This design was run with a modified .lib file in place of the original IHP SG13G2 PDK's. Gate delays, capacitances and power were changed (see the excerpt below), so these are not the results of the original IHP SG13G2. The PDK's .lef, .gds and wire RC files are unchanged.

File: src/rtl/bridge_ram2bus_rw_if.sv
// rtl/bridge_ram2bus_rw_if.sv - OCP-style bus master/slave signal bundle
interface bridge_ram2bus_rw_if #(
  parameter int ADDR_WIDTH = 32,
  parameter int DATA_WIDTH = 32
);
  localparam int BE_WIDTH = DATA_WIDTH / 8;

  logic                  MReset_n;
  logic [2:0]            MCmd;
  logic [ADDR_WIDTH-1:0] MAddr;
  logic [DATA_WIDTH-1:0] MData;
  logic [BE_WIDTH-1:0]   MByteEn;
  logic                  MRespAccept;
  logic                  SCmdAccept;
  logic [1:0]            SResp;
  logic [DATA_WIDTH-1:0] SData;

  modport master (
    output MReset_n, MCmd, MAddr, MData, MByteEn, MRespAccept,
    input  SCmdAccept, SResp, SData
  );

  modport slave (
    input  MReset_n, MCmd, MAddr, MData, MByteEn, MRespAccept,
    output SCmdAccept, SResp, SData
  );
endinterface

File: src/rtl/bridge_ram2bus_rw.sv
// rtl/bridge_ram2bus_rw.sv - RAM-port to OCP-bus read/write bridge with error tracking
module bridge_ram2bus_rw #(
  parameter int ADDR_WIDTH      = 32,
  parameter int DATA_WIDTH      = 32,
  parameter int WRITE_POSTED    = 1,
  parameter int TIMEOUT         = 0,
  parameter int ERR_COUNT_WIDTH = 8
) (
  input  logic                       clk,
  input  logic                       reset,
  input  logic                       ram_en,
  input  logic                       ram_we,
  input  logic [ADDR_WIDTH-1:0]      ram_addr,
  input  logic [DATA_WIDTH/8-1:0]    ram_be,
  input  logic [DATA_WIDTH-1:0]      ram_data_w,
  output logic [DATA_WIDTH-1:0]      ram_data_r,
  output logic                       ram_delay,
  bridge_ram2bus_rw_if.master        bus,
  input  logic                       err_clear,
  output logic                       err_sticky,
  output logic [ERR_COUNT_WIDTH-1:0] err_count,
  output logic [ADDR_WIDTH-1:0]      err_addr
);

  // Counter width must be at least one bit even when the timeout is disabled.
  localparam int TMO_W = (TIMEOUT > 0) ? $clog2(TIMEOUT + 1) : 1;

  localparam logic [2:0] CMD_IDLE = 3'd0;
  localparam logic [2:0] CMD_WR   = 3'd1;
  localparam logic [2:0] CMD_RD   = 3'd2;

  localparam logic [1:0] RESP_NULL = 2'd0;
  localparam logic [1:0] RESP_DVA  = 2'd1;
  localparam logic [1:0] RESP_FAIL = 2'd2;
  localparam logic [1:0] RESP_ERR  = 2'd3;

  typedef enum logic {
    S_IDLE = 1'b0,
    S_WAIT = 1'b1
  } state_t;

  state_t state_q, state_d;

  logic                  waiting;
  logic                  timeout_hit;
  logic                  resp_done;
  logic                  resp_err;
  logic                  issue;
  logic                  accepted;
  logic                  wait_new;

  logic                  pend_we_q;
  logic [ADDR_WIDTH-1:0] pend_addr_q;
  logic [DATA_WIDTH-1:0] cap_data_q;
  logic [TMO_W-1:0]      tmo_cnt_q;

  logic                       err_sticky_q;
  logic [ERR_COUNT_WIDTH-1:0] err_count_q;
  logic [ADDR_WIDTH-1:0]      err_addr_q;

  assign waiting = (state_q == S_WAIT);

  // The counter reads TIMEOUT in the last wait cycle; a late NULL there aborts.
  assign timeout_hit = (TIMEOUT != 0) && waiting && (bus.SResp == RESP_NULL) &&
                       (tmo_cnt_q == TMO_W'(TIMEOUT));

  assign resp_done = waiting && ((bus.SResp != RESP_NULL) || timeout_hit);
  assign resp_err  = resp_done && (timeout_hit || (bus.SResp == RESP_FAIL) ||
                                   (bus.SResp == RESP_ERR));

  // A new command may overlap the cycle in which the previous response lands.
  assign issue    = ram_en && !reset && (!waiting || resp_done);
  assign accepted = issue && bus.SCmdAccept;

  // Reads always wait for data; writes wait only in acknowledged mode.
  assign wait_new = accepted && (!ram_we || (WRITE_POSTED == 0));

  assign bus.MReset_n    = ~reset;
  assign bus.MCmd        = issue ? (ram_we ? CMD_WR : CMD_RD) : CMD_IDLE;
  assign bus.MAddr       = ram_addr;
  assign bus.MData       = ram_data_w;
  assign bus.MByteEn     = ram_be;
  assign bus.MRespAccept = 1'b1;

  assign ram_delay = reset || (waiting && !resp_done) || (ram_en && !accepted);

  // Bypass fresh read data so back-to-back reads need no extra cycle.
  assign ram_data_r = (resp_done && !pend_we_q && (bus.SResp == RESP_DVA)) ?
                      bus.SData : cap_data_q;

  assign err_sticky = err_sticky_q;
  assign err_count  = err_count_q;
  assign err_addr   = err_addr_q;

  // Transaction state register.
  always_ff @(posedge clk) begin
    if (reset) begin
      state_q <= S_IDLE;
    end else begin
      state_q <= state_d;
    end
  end

  // Next-state: enter WAIT on a waiting acceptance, leave when the response completes.
  always_comb begin
    state_d = state_q;
    case (state_q)
      S_IDLE: begin
        if (wait_new) state_d = S_WAIT;
      end
      S_WAIT: begin
        if (resp_done && !wait_new) state_d = S_IDLE;
      end
      default: state_d = S_IDLE;
    endcase
  end

  // Pending-transaction bookkeeping, timeout counter and read-data capture.
  always_ff @(posedge clk) begin
    if (reset) begin
      pend_we_q   <= 1'b0;
      pend_addr_q <= '0;
      cap_data_q  <= '0;
      tmo_cnt_q   <= '0;
    end else begin
      if (wait_new) begin
        pend_we_q   <= ram_we;
        pend_addr_q <= ram_addr;
      end

      if (wait_new) begin
        tmo_cnt_q <= TMO_W'(1);
      end else if (waiting && !resp_done) begin
        tmo_cnt_q <= tmo_cnt_q + 1'b1;
      end else if (resp_done) begin
        tmo_cnt_q <= '0;
      end

      if (resp_done && !pend_we_q) begin
        if (bus.SResp == RESP_DVA) begin
          cap_data_q <= bus.SData;
        end else begin
          cap_data_q <= '0;
        end
      end
    end
  end

  // Error bookkeeping; a simultaneous error overrides err_clear.
  always_ff @(posedge clk) begin
    if (reset) begin
      err_sticky_q <= 1'b0;
      err_count_q  <= '0;
      err_addr_q   <= '0;
    end else if (resp_err) begin
      err_sticky_q <= 1'b1;
      err_addr_q   <= pend_addr_q;
      if (err_clear) begin
        err_count_q <= ERR_COUNT_WIDTH'(1);
      end else if (err_count_q != {ERR_COUNT_WIDTH{1'b1}}) begin
        err_count_q <= err_count_q + 1'b1;
      end
    end else if (err_clear) begin
      err_sticky_q <= 1'b0;
      err_count_q  <= '0;
    end
  end

endmodule

File: src/flat_wrapper.sv
// flat-port wrapper written by rule: the top's interface ports become plain ports
module bridge_ram2bus_rw_flat 
#(
  parameter int ADDR_WIDTH      = 32,
  parameter int DATA_WIDTH      = 32,
  parameter int WRITE_POSTED    = 1,
  parameter int TIMEOUT         = 0,
  parameter int ERR_COUNT_WIDTH = 8
)
  (clk, reset, ram_en, ram_we, ram_addr, ram_be, ram_data_w, ram_data_r, ram_delay, err_clear, err_sticky, err_count, err_addr, bus_MReset_n, bus_MCmd, bus_MAddr, bus_MData, bus_MByteEn, bus_MRespAccept, bus_SCmdAccept, bus_SResp, bus_SData);
  bridge_ram2bus_rw_if #(.ADDR_WIDTH(ADDR_WIDTH), .DATA_WIDTH(DATA_WIDTH)) bus_i ();
  input  logic clk;
  input  logic reset;
  input  logic ram_en;
  input  logic ram_we;
  input  logic [ADDR_WIDTH-1:0] ram_addr;
  input  logic [DATA_WIDTH/8-1:0] ram_be;
  input  logic [DATA_WIDTH-1:0] ram_data_w;
  output logic [DATA_WIDTH-1:0] ram_data_r;
  output logic ram_delay;
  input  logic err_clear;
  output logic err_sticky;
  output logic [ERR_COUNT_WIDTH-1:0] err_count;
  output logic [ADDR_WIDTH-1:0] err_addr;
  output wire logic [$bits(bus_i.MReset_n)-1:0] bus_MReset_n;
  output wire logic [$bits(bus_i.MCmd)-1:0] bus_MCmd;
  output wire logic [$bits(bus_i.MAddr)-1:0] bus_MAddr;
  output wire logic [$bits(bus_i.MData)-1:0] bus_MData;
  output wire logic [$bits(bus_i.MByteEn)-1:0] bus_MByteEn;
  output wire logic [$bits(bus_i.MRespAccept)-1:0] bus_MRespAccept;
  input wire logic [$bits(bus_i.SCmdAccept)-1:0] bus_SCmdAccept;
  input wire logic [$bits(bus_i.SResp)-1:0] bus_SResp;
  input wire logic [$bits(bus_i.SData)-1:0] bus_SData;
  assign bus_MReset_n = bus_i.MReset_n;
  assign bus_MCmd = bus_i.MCmd;
  assign bus_MAddr = bus_i.MAddr;
  assign bus_MData = bus_i.MData;
  assign bus_MByteEn = bus_i.MByteEn;
  assign bus_MRespAccept = bus_i.MRespAccept;
  assign bus_i.SCmdAccept = bus_SCmdAccept;
  assign bus_i.SResp = bus_SResp;
  assign bus_i.SData = bus_SData;
  bridge_ram2bus_rw #(.ADDR_WIDTH(ADDR_WIDTH), .DATA_WIDTH(DATA_WIDTH), .WRITE_POSTED(WRITE_POSTED), .TIMEOUT(TIMEOUT), .ERR_COUNT_WIDTH(ERR_COUNT_WIDTH)) u_core (.clk(clk), .reset(reset), .ram_en(ram_en), .ram_we(ram_we), .ram_addr(ram_addr), .ram_be(ram_be), .ram_data_w(ram_data_w), .ram_data_r(ram_data_r), .ram_delay(ram_delay), .bus(bus_i), .err_clear(err_clear), .err_sticky(err_sticky), .err_count(err_count), .err_addr(err_addr));
endmodule
File: config.mk
export PLATFORM = ihp-sg13g2
export DESIGN_NAME = bridge_ram2bus_rw_flat
export DESIGN_NICKNAME = d
export VERILOG_FILES = /design/src/rtl/bridge_ram2bus_rw_if.sv /design/src/rtl/bridge_ram2bus_rw.sv /design/src/flat_wrapper.sv
export SDC_FILE = /design/constraint.sdc
export NUM_CORES = 1
export LEC_CHECK = 0
export BUFFER_PORTS_ARGS = -buffer_cell sg13g2_buf_2
export CAP_MARGIN = 0
export CORE_ASPECT_RATIO = 0.6
export CORE_MARGIN = 20
export CORE_UTILIZATION = 45
export CTS_CLUSTER_SIZE = 6
export DETAILED_ROUTE_END_ITERATION = 10
export GPL_ROUTABILITY_DRIVEN = 1
export GPL_TIMING_DRIVEN = 0
export HOLD_SLACK_MARGIN = 0.03
export LIB_FILES = /design/modified/sg13g2_stdcell_typ_1p20V_25C.lib
export PLACE_DENSITY = 0.79
export SYNTH_ARGS = -nofsm -noshare
export SYNTH_HDL_FRONTEND = slang
export SYNTH_SLANG_ARGS = --single-unit
File: constraint.sdc
create_clock -name clk -period 1 [get_ports clk]
set_clock_uncertainty 0.05 [all_clocks]
set_input_delay 0.1 -clock clk [delete_from_list [all_inputs] [get_ports clk]]
set_output_delay 0.1 -clock clk [all_outputs]
set_load 0.005 [all_outputs]
File: ihp-sg13g2_excerpts/config.mk
# Some lines of ihp-sg13g2/config.mk
# The design's config.mk overrides what is set with ?=.
export DONT_USE_CELLS += \
sg13g2_lgcp_1 \
sg13g2_sighold \
sg13g2_slgcp_1 \
sg13g2_dfrbp_2
export IO_PLACER_V ?= Metal2
export IO_PLACER_H ?= Metal3
export MIN_ROUTING_LAYER    ?= Metal2
export MAX_ROUTING_LAYER    ?= Metal5
File: ihp-sg13g2_excerpts/tech.lef
# Some lines of ihp-sg13g2/lef/sg13g2_tech.lef
LAYER Metal2
  TYPE ROUTING ;
  DIRECTION VERTICAL ;
  PITCH 0.48 ;
  WIDTH 0.20 ;
END Metal2
LAYER Metal3
  TYPE ROUTING ;
  DIRECTION HORIZONTAL ;
  PITCH 0.42 ;
  WIDTH 0.20 ;
END Metal3
LAYER Metal4
  TYPE ROUTING ;
  DIRECTION VERTICAL ;
  PITCH 0.48 ;
  WIDTH 0.20 ;
END Metal4
LAYER Metal5
  TYPE ROUTING ;
  DIRECTION HORIZONTAL ;
  PITCH 0.42 ;
  WIDTH 0.20 ;
END Metal5
# Some lines of ihp-sg13g2/lef/sg13g2_stdcell.lef
SITE CoreSite
  CLASS CORE ;
  SIZE 0.48 BY 3.78 ;
END CoreSite
File: ihp-sg13g2_excerpts/setRC.tcl
# Some lines of ihp-sg13g2/setRC.tcl
# kohm/um and pF/um, for estimates until the routed wires are extracted.
set_layer_rc -layer Metal2 -resistance 2.53519E-03 -capacitance 1.69121E-04
set_layer_rc -layer Metal3 -resistance 1.54329E-03 -capacitance 1.82832E-04
set_layer_rc -layer Metal4 -resistance 6.31424E-04 -capacitance 1.66454E-04
set_layer_rc -layer Metal5 -resistance 6.84051E-04 -capacitance 8.57431E-05
set_wire_rc -signal -resistance 2.07259E-03 -capacitance 1.73072E-04
set_wire_rc -clock -resistance 2.48603E-03 -capacitance 1.44812E-04
File: ihp-sg13g2_excerpts/modified/cells.lib
/* modified .lib (not the original values) */
/* Excerpt of the modified library that the flow read. Cells: for some kinds of gate, the type with
   the most total area after synthesis of run 1. Some cells of the worst setup path after synthesis
   of run 1 are included. Some of that path's arcs have their delay table, with only the index
   points near the path's slews and loads. Where several tables fit an arc's edges, the slowest sets
   its delay; tables that set no delay on this path are left out. The other tables are samples, cut
   to their first index points. Other cells, attributes and tables are omitted. */
/* /design/modified/sg13g2_stdcell_typ_1p20V_25C.lib (modified) */
library (sg13g2_stdcell_typ_1p20V_25C) {
  delay_model : table_lookup;
  capacitive_load_unit (1,pf);
  leakage_power_unit : "1pW";
  time_unit : "1ns";
  voltage_unit : "1V";
  input_threshold_pct_fall : 50;
  input_threshold_pct_rise : 50;
  nom_voltage : 1.2;
  output_threshold_pct_fall : 50;
  output_threshold_pct_rise : 50;
  slew_lower_threshold_pct_fall : 20;
  slew_lower_threshold_pct_rise : 20;
  slew_upper_threshold_pct_fall : 80;
  slew_upper_threshold_pct_rise : 80;
  power_lut_template (POWER_7x7ds1) {
    variable_1 : input_transition_time;
    variable_2 : total_output_net_capacitance;
  }
  lu_table_template (TIMING_DELAY_7x7ds1) {
    variable_1 : input_net_transition;
    variable_2 : total_output_net_capacitance;
  }
  power_lut_template (passive_POWER_7x1ds1) {
    variable_1 : input_transition_time;
  }
  cell (sg13g2_a21oi_1) {
    area : 9.072;
    cell_leakage_power : 270.166;
    pin (Y) {
      direction : "output";
      function : "!((A1*A2)+B1)";
      timing () {
        related_pin : "A1";
        timing_sense : negative_unate;
        timing_type : combinational;
        cell_rise (TIMING_DELAY_7x7ds1) {
          index_1 ("0.0186, 0.0966, 0.174");
          index_2 ("0.001, 0.0234");
          values ( \
            "0.0394046, 0.150111", \
            "0.0610242, 0.177376", \
            "0.0728587, 0.2003" \
          );
        }
      }
      internal_power () {
        related_pin : "B1";
        rise_power (POWER_7x7ds1) {
          index_1 ("0.0186, 0.0966, 0.174");
          index_2 ("0.001, 0.0234, 0.039");
          values ( \
            "0.00383632, 0.00460174, 0.00453113", \
            "0.00373463, 0.00417602, 0.00425818", \
            "0.00399807, 0.00404506, 0.00414685" \
          );
        }
      }
    }
    pin (A1) {
      direction : "input";
      capacitance : 0.00295364;
      rise_capacitance : 0.0029262;
      fall_capacitance : 0.00298108;
    }
    pin (A2) {
      direction : "input";
      capacitance : 0.0029885;
      rise_capacitance : 0.0030339;
      fall_capacitance : 0.0029431;
    }
    pin (B1) {
      direction : "input";
      capacitance : 0.00282072;
      rise_capacitance : 0.00288982;
      fall_capacitance : 0.00275163;
    }
  }
  cell (sg13g2_and2_1) {
    area : 9.072;
    cell_leakage_power : 225.68;
    pin (X) {
      direction : "output";
      function : "(A*B)";
      timing () {
        related_pin : "B";
        timing_sense : positive_unate;
        timing_type : combinational;
        cell_fall (TIMING_DELAY_7x7ds1) {
          index_1 ("0.0186, 0.0966");
          index_2 ("0.001, 0.0234");
          values ( \
            "0.0737338, 0.141558", \
            "0.116839, 0.18602" \
          );
        }
      }
    }
    pin (A) {
      direction : "input";
      capacitance : 0.00183064;
      rise_capacitance : 0.00183195;
      fall_capacitance : 0.00182933;
    }
    pin (B) {
      direction : "input";
      capacitance : 0.00182601;
      rise_capacitance : 0.00186444;
      fall_capacitance : 0.00178757;
    }
  }
  cell (sg13g2_buf_1) {
    area : 7.2576;
    cell_leakage_power : 240.491;
    pin (X) {
      direction : "output";
      function : "A";
      internal_power () {
        related_pin : "A";
        rise_power (POWER_7x7ds1) {
          index_1 ("0.0186, 0.0966, 0.174");
          index_2 ("0.001, 0.0234");
          values ( \
            "0.0100002, 0.0107177", \
            "0.00952534, 0.0101134", \
            "0.00959182, 0.0100232" \
          );
        }
      }
    }
    pin (A) {
      direction : "input";
      capacitance : 0.00172018;
      rise_capacitance : 0.00174247;
      fall_capacitance : 0.00169788;
    }
  }
  cell (sg13g2_buf_4) {
    area : 14.5152;
    pin (X) {
      direction : "output";
      function : "A";
      timing () {
        related_pin : "A";
        timing_sense : positive_unate;
        timing_type : combinational;
        cell_fall (TIMING_DELAY_7x7ds1) {
          index_1 ("0.0186, 0.0966");
          index_2 ("0.001, 0.0936");
          values ( \
            "0.0674402, 0.136778", \
            "0.107833, 0.178259" \
          );
        }
      }
    }
    pin (A) {
      direction : "input";
      capacitance : 0.00281363;
      rise_capacitance : 0.00293299;
      fall_capacitance : 0.00269428;
    }
  }
  cell (sg13g2_dfrbpq_1) {
    area : 48.9888;
    cell_leakage_power : 689.197;
    pin (Q) {
      direction : "output";
      function : "IQ";
      timing () {
        related_pin : "CLK";
        timing_sense : non_unate;
        timing_type : rising_edge;
        cell_rise (TIMING_DELAY_7x7ds1) {
          index_1 ("0.0186, 0.0966");
          index_2 ("0.001, 0.0234");
          values ( \
            "0.153186, 0.217125", \
            "0.190005, 0.254508" \
          );
        }
      }
    }
    pin (CLK) {
      direction : "input";
      capacitance : 0.00274198;
      rise_capacitance : 0.00293966;
      fall_capacitance : 0.00251136;
      internal_power () {
        rise_power (passive_POWER_7x1ds1) {
          index_1 ("0.0186, 0.0966, 0.174");
          values ( \
            "0.0130352, 0.0125794, 0.0126105" \
          );
        }
      }
    }
    pin (D) {
      direction : "input";
      capacitance : 0.00140542;
      rise_capacitance : 0.00139543;
      fall_capacitance : 0.00141542;
    }
    pin (RESET_B) {
      direction : "input";
      capacitance : 0.00503579;
      rise_capacitance : 0.00504562;
      fall_capacitance : 0.0050276;
    }
    ff (IQ,IQN) {
      clear : "RESET_B'";
      clocked_on : "CLK";
      next_state : "D";
    }
  }
  cell (sg13g2_inv_1) {
    area : 5.4432;
    cell_leakage_power : 173.889;
    pin (Y) {
      direction : "output";
      function : "!(A)";
      timing () {
        related_pin : "A";
        timing_sense : negative_unate;
        timing_type : combinational;
        cell_rise (TIMING_DELAY_7x7ds1) {
          index_1 ("0.0186, 0.0966, 0.174");
          index_2 ("0.001, 0.0234, 0.039");
          values ( \
            "0.0220042, 0.0908397, 0.137107", \
            "0.0426217, 0.136296, 0.184406", \
            "0.0529215, 0.172302, 0.226024" \
          );
        }
      }
    }
    pin (A) {
      direction : "input";
      capacitance : 0.00266673;
      rise_capacitance : 0.00271486;
      fall_capacitance : 0.00261861;
    }
  }
  cell (sg13g2_mux2_1) {
    area : 18.144;
    cell_leakage_power : 440.947;
    pin (X) {
      direction : "output";
      function : "(!S*A0)+(S*A1)";
      timing () {
        related_pin : "S";
        timing_sense : negative_unate;
        timing_type : combinational;
        when : "(A0 * !A1)";
        cell_fall (TIMING_DELAY_7x7ds1) {
          index_1 ("0.0186, 0.0966, 0.174, 0.3294");
          index_2 ("0.001, 0.0234");
          values ( \
            "0.163556, 0.241527", \
            "0.202951, 0.280836", \
            "0.228054, 0.305801", \
            "0.264063, 0.34192" \
          );
        }
      }
    }
    pin (A0) {
      direction : "input";
      capacitance : 0.00275274;
      rise_capacitance : 0.00279478;
      fall_capacitance : 0.0027107;
    }
    pin (A1) {
      direction : "input";
      capacitance : 0.00285576;
      rise_capacitance : 0.00289763;
      fall_capacitance : 0.0028139;
    }
    pin (S) {
      direction : "input";
      capacitance : 0.00499981;
      rise_capacitance : 0.00504562;
      fall_capacitance : 0.00495399;
    }
  }
  cell (sg13g2_nand2_1) {
    area : 7.2576;
    cell_leakage_power : 165.741;
    pin (Y) {
      direction : "output";
      function : "!(A*B)";
    }
    pin (A) {
      direction : "input";
      capacitance : 0.0024819;
      rise_capacitance : 0.00251777;
      fall_capacitance : 0.00244603;
    }
    pin (B) {
      direction : "input";
      capacitance : 0.00256118;
      rise_capacitance : 0.00266259;
      fall_capacitance : 0.00245977;
    }
  }
  cell (sg13g2_nand4_1) {
    area : 10.8864;
    pin (Y) {
      direction : "output";
      function : "!(A*B*C*D)";
      timing () {
        related_pin : "C";
        timing_sense : negative_unate;
        timing_type : combinational;
        cell_fall (TIMING_DELAY_7x7ds1) {
          index_1 ("0.0186, 0.0966, 0.174");
          index_2 ("0.001, 0.0234, 0.039");
          values ( \
            "0.100571, 0.326535, 0.482119", \
            "0.133147, 0.36462, 0.520733", \
            "0.155909, 0.397726, 0.554721" \
          );
        }
      }
    }
    pin (A) {
      direction : "input";
      capacitance : 0.00246909;
      rise_capacitance : 0.00249612;
      fall_capacitance : 0.00244204;
    }
    pin (B) {
      direction : "input";
      capacitance : 0.00258889;
      rise_capacitance : 0.002672;
      fall_capacitance : 0.00250577;
    }
    pin (C) {
      direction : "input";
      capacitance : 0.002605;
      rise_capacitance : 0.00269904;
      fall_capacitance : 0.00251096;
    }
    pin (D) {
      direction : "input";
      capacitance : 0.00257943;
      rise_capacitance : 0.00268429;
      fall_capacitance : 0.00247458;
    }
  }
  cell (sg13g2_nor2_1) {
    area : 7.2576;
    cell_leakage_power : 145.116;
    pin (Y) {
      direction : "output";
      function : "!(A+B)";
    }
    pin (A) {
      direction : "input";
      capacitance : 0.00240214;
      rise_capacitance : 0.00237962;
      fall_capacitance : 0.00242465;
    }
    pin (B) {
      direction : "input";
      capacitance : 0.00230606;
      rise_capacitance : 0.00236429;
      fall_capacitance : 0.00224782;
    }
  }
  cell (sg13g2_nor3_2) {
    area : 16.3296;
    pin (Y) {
      direction : "output";
      function : "!(A+B+C)";
      timing () {
        related_pin : "B";
        timing_sense : negative_unate;
        timing_type : combinational;
        cell_rise (TIMING_DELAY_7x7ds1) {
          index_1 ("0.0186, 0.0966");
          index_2 ("0.001, 0.0468, 0.078");
          values ( \
            "0.0873416, 0.363683, 0.548971", \
            "0.120479, 0.402959, 0.588978" \
          );
        }
      }
    }
    pin (A) {
      direction : "input";
      capacitance : 0.00455016;
      rise_capacitance : 0.00449819;
      fall_capacitance : 0.00460212;
    }
    pin (B) {
      direction : "input";
      capacitance : 0.00454392;
      rise_capacitance : 0.00454262;
      fall_capacitance : 0.00454522;
    }
    pin (C) {
      direction : "input";
      capacitance : 0.00440176;
      rise_capacitance : 0.00453709;
      fall_capacitance : 0.00426643;
    }
  }
  cell (sg13g2_o21ai_1) {
    area : 9.072;
    cell_leakage_power : 195.026;
    pin (Y) {
      direction : "output";
      function : "!((A1+A2)*B1)";
      timing () {
        related_pin : "A1";
        timing_sense : negative_unate;
        timing_type : combinational;
        cell_rise (TIMING_DELAY_7x7ds1) {
          index_1 ("0.0186, 0.0966");
          index_2 ("0.001, 0.0234, 0.039");
          values ( \
            "0.0561469, 0.187847, 0.278027", \
            "0.0800926, 0.215067, 0.305484" \
          );
        }
      }
    }
    pin (A1) {
      direction : "input";
      capacitance : 0.00266352;
      rise_capacitance : 0.0027367;
      fall_capacitance : 0.00259035;
    }
    pin (A2) {
      direction : "input";
      capacitance : 0.00263907;
      rise_capacitance : 0.00278676;
      fall_capacitance : 0.00249139;
    }
    pin (B1) {
      direction : "input";
      capacitance : 0.00253561;
      rise_capacitance : 0.0026067;
      fall_capacitance : 0.00246452;
    }
  }
  cell (sg13g2_or3_1) {
    area : 12.7008;
    cell_leakage_power : 302.369;
    pin (X) {
      direction : "output";
      function : "(A+B+C)";
      timing () {
        related_pin : "A";
        timing_sense : positive_unate;
        timing_type : combinational;
        cell_rise (TIMING_DELAY_7x7ds1) {
          index_1 ("0.0186, 0.0966, 0.174");
          index_2 ("0.001, 0.0234, 0.039");
          values ( \
            "0.090379, 0.185076, 0.24627", \
            "0.147619, 0.242868, 0.304006", \
            "0.186535, 0.283312, 0.344397" \
          );
        }
      }
    }
    pin (A) {
      direction : "input";
      capacitance : 0.00179002;
      rise_capacitance : 0.00179732;
      fall_capacitance : 0.00178273;
    }
    pin (B) {
      direction : "input";
      capacitance : 0.00174406;
      rise_capacitance : 0.00176942;
      fall_capacitance : 0.00171871;
    }
    pin (C) {
      direction : "input";
      capacitance : 0.00165813;
      rise_capacitance : 0.00172458;
      fall_capacitance : 0.00159168;
    }
  }
  cell (sg13g2_tiehi) {
    area : 7.2576;
    cell_leakage_power : 151.553;
    pin (L_HI) {
      direction : "output";
      function : "1";
    }
  }
  cell (sg13g2_xor2_1) {
    area : 14.5152;
    cell_leakage_power : 365.938;
    pin (X) {
      direction : "output";
      function : "(A^B)";
      timing () {
        related_pin : "A";
        timing_sense : non_unate;
        timing_type : combinational;
        cell_rise (TIMING_DELAY_7x7ds1) {
          index_1 ("0.0186, 0.0966, 0.174");
          index_2 ("0.001, 0.0234, 0.039");
          values ( \
            "0.0945492, 0.306974, 0.452463", \
            "0.140617, 0.360265, 0.506227", \
            "0.168809, 0.405124, 0.552309" \
          );
        }
      }
    }
    pin (A) {
      direction : "input";
      capacitance : 0.0052282;
      rise_capacitance : 0.00529042;
      fall_capacitance : 0.00516596;
    }
    pin (B) {
      direction : "input";
      capacitance : 0.00467341;
      rise_capacitance : 0.00474726;
      fall_capacitance : 0.00459955;
    }
  }
}
The following results are with the modified .lib, not the original.
# ---- After elaboration in Yosys (flattened, before gate mapping)
# Cells that the tools add are included.
dict set report op_classes {
  bitwise 2
  n_eq_ne 4
  n_reduce_logical 26
  n_mux 13
  n_addsub 1
}
# cell count
set op_table {}
lappend op_table {{32-bit 2-to-1 mux} 2}
lappend op_table {{8-bit 2-to-1 mux} 4}
lappend op_table {{1-bit logical AND} 11}
lappend op_table {{8-bit by 1-bit adder with 8-bit output (second input constant)} 1}
lappend op_table {{8-bit != test (second input constant)} 1}
lappend op_table {{1-bit logical NOT} 7}
lappend op_table {{2-bit nonzero test} 3}
lappend op_table {{2-bit equality test (second input constant)} 2}
lappend op_table {{1-bit logical OR} 4}
lappend op_table {{1-bit 2-to-1 mux} 4}
lappend op_table {{3-bit 2-to-1 mux} 1}
lappend op_table {{2-bit by 1-bit equality test with 1-bit output (second input constant)} 1}
lappend op_table {{2-bit 2-to-1 mux} 1}
lappend op_table {{1-bit NOT} 2}
lappend op_table {{1-bit case mux with 2 select lines} 1}
lappend op_table {{2-bit AND reduction} 1}
dict set report word_totals {
  output_inout_bits 147
  in_bits 108
  regBits 107
}

# ---- Longest topological paths before layout
# Gate-level depths: netlist of run 1.
dict set report logic_depth {
  word_depth 10
  ltp_mapped 7
  ltp_nobuf 4
}

# ---- Least setup slack after synthesis of run 1
# No wires, ideal clock.
dict set report synth_timing {
  kind {register to register}
  startpoint {register u_core.err_count_q[2], in the netlist u_core.err_count[2]}
  endpoint {register u_core.err_count_q[6], in the netlist u_core.err_count[6]}
  period_less_slack_ps 1084
  stages_incl_launch_ff 6
  slack_ps -84
  t_arrival_ps 918
  n_path_buf 1
  setup_time_ps 116
  path_cell_list {dfrbpq_1 nand4_1 buf_4 nor3_2 mux2_1 and2_1}
}
dict set report synth_between {
  elab_chain_len 4
  word_cells_on_any_way 7
}
# element line
set synth_rtl {}
lappend synth_rtl {{from (decl)} bridge_ram2bus_rw.sv:58} ;# logic [ERR_COUNT_WIDTH-1:0] err_count_q;
lappend synth_rtl {{from (signal assigned)} bridge_ram2bus_rw.sv:161} ;# err_count_q <= err_count_q + 1'b1;
lappend synth_rtl {{8-bit by 1-bit adder with 8-bit output} bridge_ram2bus_rw.sv:161}
lappend synth_rtl {{8-bit 2-to-1 mux} bridge_ram2bus_rw.sv:160} ;# end else if (err_count_q != {ERR_COUNT_WIDTH{1'b1}}) begin
lappend synth_rtl {{8-bit 2-to-1 mux} bridge_ram2bus_rw.sv:158} ;# if (err_clear) begin
lappend synth_rtl {{8-bit 2-to-1 mux} bridge_ram2bus_rw.sv:155} ;# end else if (resp_err) begin
# Several ways; a longest one is shown, not always the timed one. The select of a mux whose other input is x is not followed.
# A chain may end at the register's enable or synchronous reset.

# ---- Final worst setup path of run 1
dict set report layout_timing {
  startpoint {register u_core.pend_we_q}
  endpoint {output ram_data_r[8]}
}
dict set report layout_between {
  elab_chain_len 4
}
# element line
set layout_rtl {}
lappend layout_rtl {{from (decl)} bridge_ram2bus_rw.sv:52} ;# logic pend_we_q;
lappend layout_rtl {{from (signal assigned)} bridge_ram2bus_rw.sv:127} ;# pend_we_q <= ram_we;
lappend layout_rtl {{1-bit logical NOT} bridge_ram2bus_rw.sv:88} ;# assign ram_data_r = (resp_done && !pend_we_q && (bus.SResp == RESP_DVA)) ?
lappend layout_rtl {{1-bit logical AND (2 in series)} bridge_ram2bus_rw.sv:88}
lappend layout_rtl {{32-bit 2-to-1 mux} bridge_ram2bus_rw.sv:88}
lappend layout_rtl {{to (decl)} flat_wrapper.sv:19} ;# output logic [DATA_WIDTH-1:0] ram_data_r;
# Every way passes these cells.

# ---- The excerpt's cells in the synthesized netlist of run 1
# cell count total_area_um2
set synth_cells_by_type {}
lappend synth_cells_by_type {dfrbpq_1 107 5241.8}
lappend synth_cells_by_type {a21oi_1 70 635.0}
lappend synth_cells_by_type {buf_1 85 616.9}
lappend synth_cells_by_type {mux2_1 34 616.9}
lappend synth_cells_by_type {nand2_1 70 508.0}
lappend synth_cells_by_type {o21ai_1 38 344.7}
lappend synth_cells_by_type {nor2_1 38 275.8}
lappend synth_cells_by_type {buf_4 9 130.6}
lappend synth_cells_by_type {nand4_1 4 43.5}
lappend synth_cells_by_type {and2_1 4 36.3}
lappend synth_cells_by_type {xor2_1 2 29.0}
lappend synth_cells_by_type {inv_1 5 27.2}
lappend synth_cells_by_type {nor3_2 1 16.3}
lappend synth_cells_by_type {or3_1 1 12.7}
lappend synth_cells_by_type {tiehi 1 7.3}
lappend synth_cells_by_type {{other types (16)} 107 1316.0}
lappend synth_cells_by_type {{all cells} 576 9858.2}

# ---- Worst setup path after synthesis of run 1, arc by arc
# No wires, ideal clock.
dict set report synth_launch {
  kind {register to register}
  launch_clock_arrival_ns 0.0000
}
# cell arc edge_in_out input_transition_ns output_load_pF cell_delay_ns t_out_ns
set synth_arcs {}
lappend synth_arcs {dfrbpq_1 CLK->Q rise->rise 0.0000 0.0181 0.1932 0.1932}
lappend synth_arcs {nand4_1 C->Y rise->fall 0.0813 0.0027 0.1442 0.3374}
lappend synth_arcs {buf_4 A->X fall->fall 0.0947 0.0170 0.1190 0.4564}
lappend synth_arcs {nor3_2 B->Y fall->rise 0.0329 0.0110 0.1540 0.6105}
lappend synth_arcs {mux2_1 S->X rise->fall 0.1473 0.0018 0.2221 0.8326}
lappend synth_arcs {and2_1 B->X fall->fall 0.0382 0.0014 0.0858 0.9184}
dict set report synth_capture {
  t_arrival_ns 0.9184
  required_ns 0.8344
  slack_ns -0.0840
}

The following results are with the modified .lib, not the original.
==> results of run 1 <==
repair_timing:
action	CTS	global route
pin swaps	64	64
endpoints found under the hold margin	68	0
hold buffers	68	0
setup buffers	33	33
resized for setup	180	93
endpoints found under the setup margin	126	142
worst paths after layout:
check / slack (ns) / to / start / cells past startpoint
max: -0.57 / ram_data_r[8] / u_core.pend_we_q$_SDFFE_PP0P_ / 7
max reg2reg: -0.37 / u_core.pend_addr_q[29]$_SDFFE_PP0P_ / u_core.state_q$_SDFF_PP0_ / 12
min: 0.09 / u_core.err_count[5]$_SDFFE_PP0P_ / reset / 4
min reg2reg: 0.23 / u_core.err_addr[3]$_SDFFE_PP0P_ / u_core.err_addr[3]$_SDFFE_PP0P_ / 2
registers in the layout (all words and copies together) (netlist names):
| register | count |
|---|---|
| u_core.cap_data_q | 32 |
| u_core.err_addr | 32 |
| u_core.pend_addr_q | 32 |
| u_core.err_count | 8 |
| u_core.err_sticky | 1 |
| u_core.pend_we_q | 1 |
| u_core.state_q | 1 |
tightest hold or removal path, stage by stage:
cell     delay, ns
buf_4         0.09
nor2_1        0.11
o21ai_1       0.06
a21oi_2       0.03
power groups by stage:
stage / registers, W / clock network [W] / logic [W]
final: 0.00690 / 0.00591 / 0.00114
after global routing: 0.00689 / 0.00611 / 0.00120
after CTS: 0.00689 / 0.00591 / 0.00105
after detailed placement: 0.00696 / 0 / 0.000700
after global placement: 0.00696 / 0 / 0.000669
after floorplan: 0.00696 / 0 / 0.000296
area by class of cell:
| type | count | area [um2] |
|---|---|---|
| buffer | 115 | 1477 |
| clock buffer | 31 | 887.2 |
| multi-input combinational | 340 | 3700 |
| tie | 109 | 791.1 |
| sequential | 107 | 5255 |
| inverter | 6 | 39.92 |
| fill | 674 | 3585 |
| timing repair buffer | 383 | 5155 |
kinds of logic (layout without fill, tap and decap cells):
logic type	count (synthesis)	after routing	synth area share, %
other cells	2	109	0.1472
xor+xnor	2	2	0.2945
compound gates	141	141	13.59
mux	34	34	6.258
flops	107	107	53.17
simple gates	163	163	13.55
buf+inv	127	535	12.99
Yosys cell counts (all sizes together):
library cell / count / area, um2
inv: 6 / 34.47
and4: 2 / 29.03
a21o: 1 / 12.70
and3: 2 / 25.40
a22oi: 32 / 347.2
tiehi: 1 / 7.258
buf: 121 / 1246
or3: 1 / 12.70
nor2: 38 / 275.8
nor2b: 1 / 9.072
nor4: 3 / 43.55
o21ai: 38 / 344.7
nor3: 2 / 25.40
tielo: 1 / 7.258
a21oi: 70 / 635.0
or2: 1 / 9.072
dfrbpq: 107 / 5242
and2: 4 / 36.29
nand4: 4 / 43.55
xor2: 2 / 29.03
nand2: 70 / 508.0
mux2: 34 / 616.9
nand2b: 2 / 18.14
nand3: 33 / 299.4
layer usage:
layer	wire length (um)	GRT usage [%]	part of all wire [%]
Metal2	19190	29.86	55
Metal3	13420	16.52	39
Metal4	2101	0.1995	6.0
Metal5	44	0	0.13
per-stage QoR:
step	hold slack (ns)	worst slack [ns]	setup TNS [ns]
floorplan	0.1584	-0.02567	-0.02567
global placement	0.2206	-0.1643	-8.182
detailed placement	0.2217	-0.8055	-50.86
CTS	0.04075	-0.5731	-36.76
global route	0.09028	-0.6549	-52.80
finish	0.09214	-0.5698	-45.38
==> flow_metrics.env, run 1 <==
export IMPL_outcome="finished, violations left"
export IMPL_violations="fanout limit, setup timing"
export IMPL_rsz0062_at_grt="yes"
export IMPL_area_delta_synth_final_pct=75.51
export IMPL_ir_drop_mv=21.70
export IMPL_antenna_found_initial=0
export IMPL_wl_per_cell_um=31.86
export IMPL_dpl_hpwl_um=21380
export IMPL_endpoint_kind="output pin"
export IMPL_p_seq_share_pct=49.4
export IMPL_grt_max_degree=17
export IMPL_clockBufferDepth=2
export IMPL_slowest_stage="nor4_2"
export IMPL_finalPower_w=0.01395
export IMPL_crit_type="reg -> out"
export IMPL_start_kind="flop"
export IMPL_slew_headroom_pct=87.53
export IMPL_p_int_w=0.01234
export IMPL_taps=0
export IMPL_yosysSeqAreaShare_pct=53.17
export IMPL_drtPass1Iterations=4
export IMPL_syn_area_um2=9859
export IMPL_num_vias=6143
export IMPL_num_nets_final=1187
export IMPL_final_core_util_pct=82.84
export IMPL_pwr_share_comb_pct=8.2
export IMPL_first_iter_violations=422
export IMPL_grt_overflow_total=0
export IMPL_hold_violations=0
export IMPL_p_switching_w=0.001608
export IMPL_grt_pass1_vias=5847
export IMPL_placed_area_um2=12880
export IMPL_clk_latency_ns=0.29
export IMPL_finalWorstSetupSlack_ns=-0.5698
export IMPL_grt_pass1_wl_um=45220
export IMPL_worst_slew_pin_slew_ns=0.3126
export IMPL_ios=255
export IMPL_placementRows=29
export IMPL_drive_gt1_share_pct=39.14
export IMPL_required_ns=0.85
export IMPL_crit_family="buffers and inverters"
export IMPL_worstPathCellList="nor4_2 -> buf_8 -> buf_16 -> buf_8 -> buf_16 -> mux2_1 -> buf_2"
export IMPL_p_sw_share_pct=11.53
export IMPL_die_y_um=154.7
export IMPL_final_common_cell="buf_2"
export IMPL_design_area_um2=17300
export IMPL_vias_per_cell=5.631
export IMPL_gp_congestion=0.5771
export IMPL_die_w_um=231.1
export IMPL_dieArea_um2=35740
export IMPL_maxSlewViolCount=0
export IMPL_fin_crit_sh_pct=157.0
export IMPL_core_um2=20890
export IMPL_hp_class="in -> reg"
export IMPL_p_leak_nw=960.2
export IMPL_fmax_ghz=0.6370
export IMPL_crit_buf_inv=5
export IMPL_arrival_ns=1.42
export IMPL_cp_max_fo=8
export IMPL_ys_types=31
export IMPL_cts_tree="done"
export IMPL_clkSlewWorstSetupHoldPaths_ns=0.03
export IMPL_grt_usage_pct=11.22
export IMPL_p_clk_share_pct=42.4
export IMPL_pwr_density_cell_nw_per_um2=806.3
export IMPL_drcViolationCount=0
export IMPL_dp_cells=937
export IMPL_synth_avg_cell_area_um2=17.12
export IMPL_max_cap_violations=0
export IMPL_final_cells=1091
export IMPL_critPathMaxStageDelay_ns=0.24
export IMPL_fanout_violations=1
export IMPL_ys_seq_elements=107
export IMPL_final_cell_mix="buf_2, buf_1, tiehi, dfrbpq_1, dlygate4sd3_1"
export IMPL_cts_root_buf="buf_8"
export IMPL_ant_nets=0
export IMPL_antenna_cells=0
export IMPL_cts_made_buffers=17
export IMPL_yosys_warnings=1
export IMPL_port_buffers=214
export IMPL_htreeDepth=4
export IMPL_wl_um=34760
export IMPL_setup_viol=142
export IMPL_fin_crit_ns=1.570
export IMPL_start_util_pct=47.20
export IMPL_syn_inst=576
export IMPL_cts_sinks=107
No activity file was read; power rests on OpenSTA's default activity.
==> run 2: changes to the inputs <==
--- a/config.mk
+++ b/config.mk
@@ -17,6 +17,7 @@
 export HOLD_SLACK_MARGIN = 0.03
 export LIB_FILES = /design/modified/sg13g2_stdcell_typ_1p20V_25C.lib
 export PLACE_DENSITY = 0.79
+export SKIP_LAST_GASP = 1
 export SYNTH_ARGS = -nofsm -noshare
 export SYNTH_HDL_FRONTEND = slang
 export SYNTH_SLANG_ARGS = --single-unit
The following results are with the modified .lib, not the original.
==> run 2 against run 1 <==
Maximum frequency rose by 4.1%. Cell area fell by 1.6%. Largest cell class unchanged. Non-clock buffer count fell by 3. The flow still finishes with violations (fanout limit, setup timing). Count of clock-buffer cells in the layout did not move. Combinational power barely moved. Via count fell by 1.9%. Routed wire length fell by 2.6%.
==> flow_metrics.env, run 2 (synthesis gave the netlist of run 1 again) <==
export IMPL_outcome="finished, violations left"
export IMPL_violations="fanout limit, setup timing"
export IMPL_grt_pass1_vias=5812
export IMPL_r2r_end="u_core.err_count[5]$_SDFFE_PP0P_"
export IMPL_cts_tree="done"
export IMPL_antenna_found_initial=0
export IMPL_finalWorstSetupSlack_ns=-0.5084
export IMPL_fanout_violations=1
export IMPL_p_leak_nw=970.5
export IMPL_metal3_length_um=13120
export IMPL_start_util_pct=47.20
export IMPL_gp_congestion=0.5771
export IMPL_fin_tns_setup_ns=-37.34
export IMPL_design_area_um2=17030
export IMPL_worst_slew_pin_slew_ns=0.2893
export IMPL_grt_max_degree=17
export IMPL_wl_per_cell_um=31.11
export IMPL_placementRows=29
export IMPL_final_common_cell="buf_2"
export IMPL_num_nets_final=1184
export IMPL_cp_max_fo=8
export IMPL_worst_hold_slack_ns=0.09413
export IMPL_arrival_ns=1.36
export IMPL_cts_root_buf="buf_8"
export IMPL_grt_usage_pct=10.74
export IMPL_cts_sinks=107
export IMPL_num_vias=6029
export IMPL_crit_type="reg -> out"
export IMPL_cts_made_buffers=17
export IMPL_port_buffers=214
export IMPL_crit_family="buffers and inverters"
export IMPL_endpoint_kind="output pin"
export IMPL_hold_violations=0
export IMPL_worst_r2r_setup_slack_ns=-0.32
export IMPL_hp_class="in -> reg"
export IMPL_min_delay_start="reset"
export IMPL_crit_buf_inv=5
export IMPL_htreeDepth=4
export IMPL_ios=255
export IMPL_clkSlewWorstSetupHoldPaths_ns=0.03
export IMPL_start_kind="flop"
export IMPL_max_cap_violations=0
export IMPL_ir_drop_mv=20.51
export IMPL_rr_worst_depth=10
export IMPL_maxSlewViolCount=0
export IMPL_fin_crit_sh_pct=150.8
export IMPL_rr_startpoint="u_core.state_q$_SDFF_PP0_"
export IMPL_drive_gt1_share_pct=38.60
export IMPL_min_to="u_core.err_count[6]$_SDFFE_PP0P_"
export IMPL_wl_metal4_um=2008
export IMPL_path_common_cell="buf_16"
export IMPL_pwr_density_cell_nw_per_um2=818.8
export IMPL_first_iter_violations=412
export IMPL_grt_pass1_wl_um=43550
export IMPL_fmax_ghz=0.6629
export IMPL_final_cells=1088
export IMPL_wl_um=33850
export IMPL_clk_latency_ns=0.28
export IMPL_dp_cells=937
export IMPL_required_ns=0.85
export IMPL_ant_nets=0
export IMPL_setup_viol=141
export IMPL_worstPathCellList="nor4_2 -> buf_8 -> buf_16 -> buf_16 -> buf_16 -> mux2_1 -> buf_2"
export IMPL_area_delta_synth_final_pct=72.73
export IMPL_slowest_stage="nor4_2"
export IMPL_dieArea_um2=35740
export IMPL_placed_area_um2=12880
export IMPL_grt_overflow_total=0
export IMPL_drcViolationCount=0
export IMPL_slew_headroom_pct=88.46
export IMPL_drtPass1Iterations=5
export IMPL_critPathMaxStageDelay_ns=0.22
export IMPL_fin_crit_ns=1.508
export IMPL_fillers=724
export IMPL_final_cell_mix="buf_2, buf_1, tiehi, dfrbpq_1, dlygate4sd3_1"
export IMPL_min_path_cells=3
export IMPL_pre_cts_ws_ns=-0.8055
export IMPL_clockBufferDepth=2
export IMPL_die_w_um=231.1
export IMPL_taps=0
export IMPL_dpl_hpwl_um=21380
export IMPL_vias_per_cell=5.541
export IMPL_die_y_um=154.7
export IMPL_antenna_cells=0
export IMPL_rsz0062_at_grt="yes"
export IMPL_metal2_length_um=18710
export IMPL_core_um2=20890
-- run 2: cell count changes in the layout (fill, tap and decap cells not counted), moves of 4 or more --
cell	previous run	this run
nor2_1	19	23
nand2_2	39	45
nor2_2	19	15
buf_8	44	37
buf_1	132	138
nand2_1	31	25
buf_16	49	45
-- run 2: through the flow --
stage / total power, W / utilization [%]
after floorplan: 0.007254 / -
after global placement: 0.007628 / 60.29
after detailed placement: 0.007662 / 61.68
after CTS: 0.01384 / 77.78
after global routing: 0.01418 / 81.53
final: 0.01394 / 81.53
-- run 2: what timing repair did --
item,in CTS,in global routing
resized for setup,157,93
hold buffers,68,0
pin swaps,46,48
hold endpoints to repair,68,0
setup buffers,33,28
setup endpoints to repair,126,142
-- run 2: per-layer routing --
metal	GRT usage [%]	up-vias	part of all wire (%)
Metal1	-	2902	-
Metal2	28.34	2864	55
Metal3	16.00	261	39
Metal4	0.1746	2	5.9
Metal5	0	-	0.0059
-- run 2: how the worst max path moves through the flow --
stage                                      from  slack, ns                                to  depth (start not counted)
3_3_place_gp          u_core.state_q$_SDFF_PP0_      -0.16                    ram_data_r[21]                          7
5_1_grt           u_core.pend_we_q$_SDFFE_PP0P_      -0.56                     ram_data_r[3]                          7
4_1_cts               u_core.state_q$_SDFF_PP0_      -0.57                    ram_data_r[19]                          9
3_5_place_dp          u_core.state_q$_SDFF_PP0_      -0.81                    ram_data_r[19]                          9
2_1_floorplan  u_core.err_count[3]$_SDFFE_PP0P_      -0.03  u_core.err_count[6]$_SDFFE_PP0P_                          5
6_report          u_core.pend_we_q$_SDFFE_PP0P_      -0.51                     ram_data_r[5]                          7
-- run 2: cell type report --
cell class	count	area (um2)	share of cell area [%]
tie cells	109	791.1	4.645
clock buffers	31	887.2	5.210
inverters	6	39.92	0.2344
repair buffers	380	4881	28.66
plain buffers	115	1477	8.672
multi-input cells	340	3696	21.70
flip-flops and latches	107	5258	30.88
-- run 2: report_power, final --
group | switching (W) | internal (W)
clock | 0.00125 | 0.00467
combinational | 0.000341 | 0.000784
sequential | 0.0000138 | 0.00688
total | 0.00161 | 0.0123
-- run 2: worst min-delay path, delay by kind of cell --
family                 cells  cell delay, ns
and+or+nand+nor            2            0.21
buffers and inverters      1            0.09
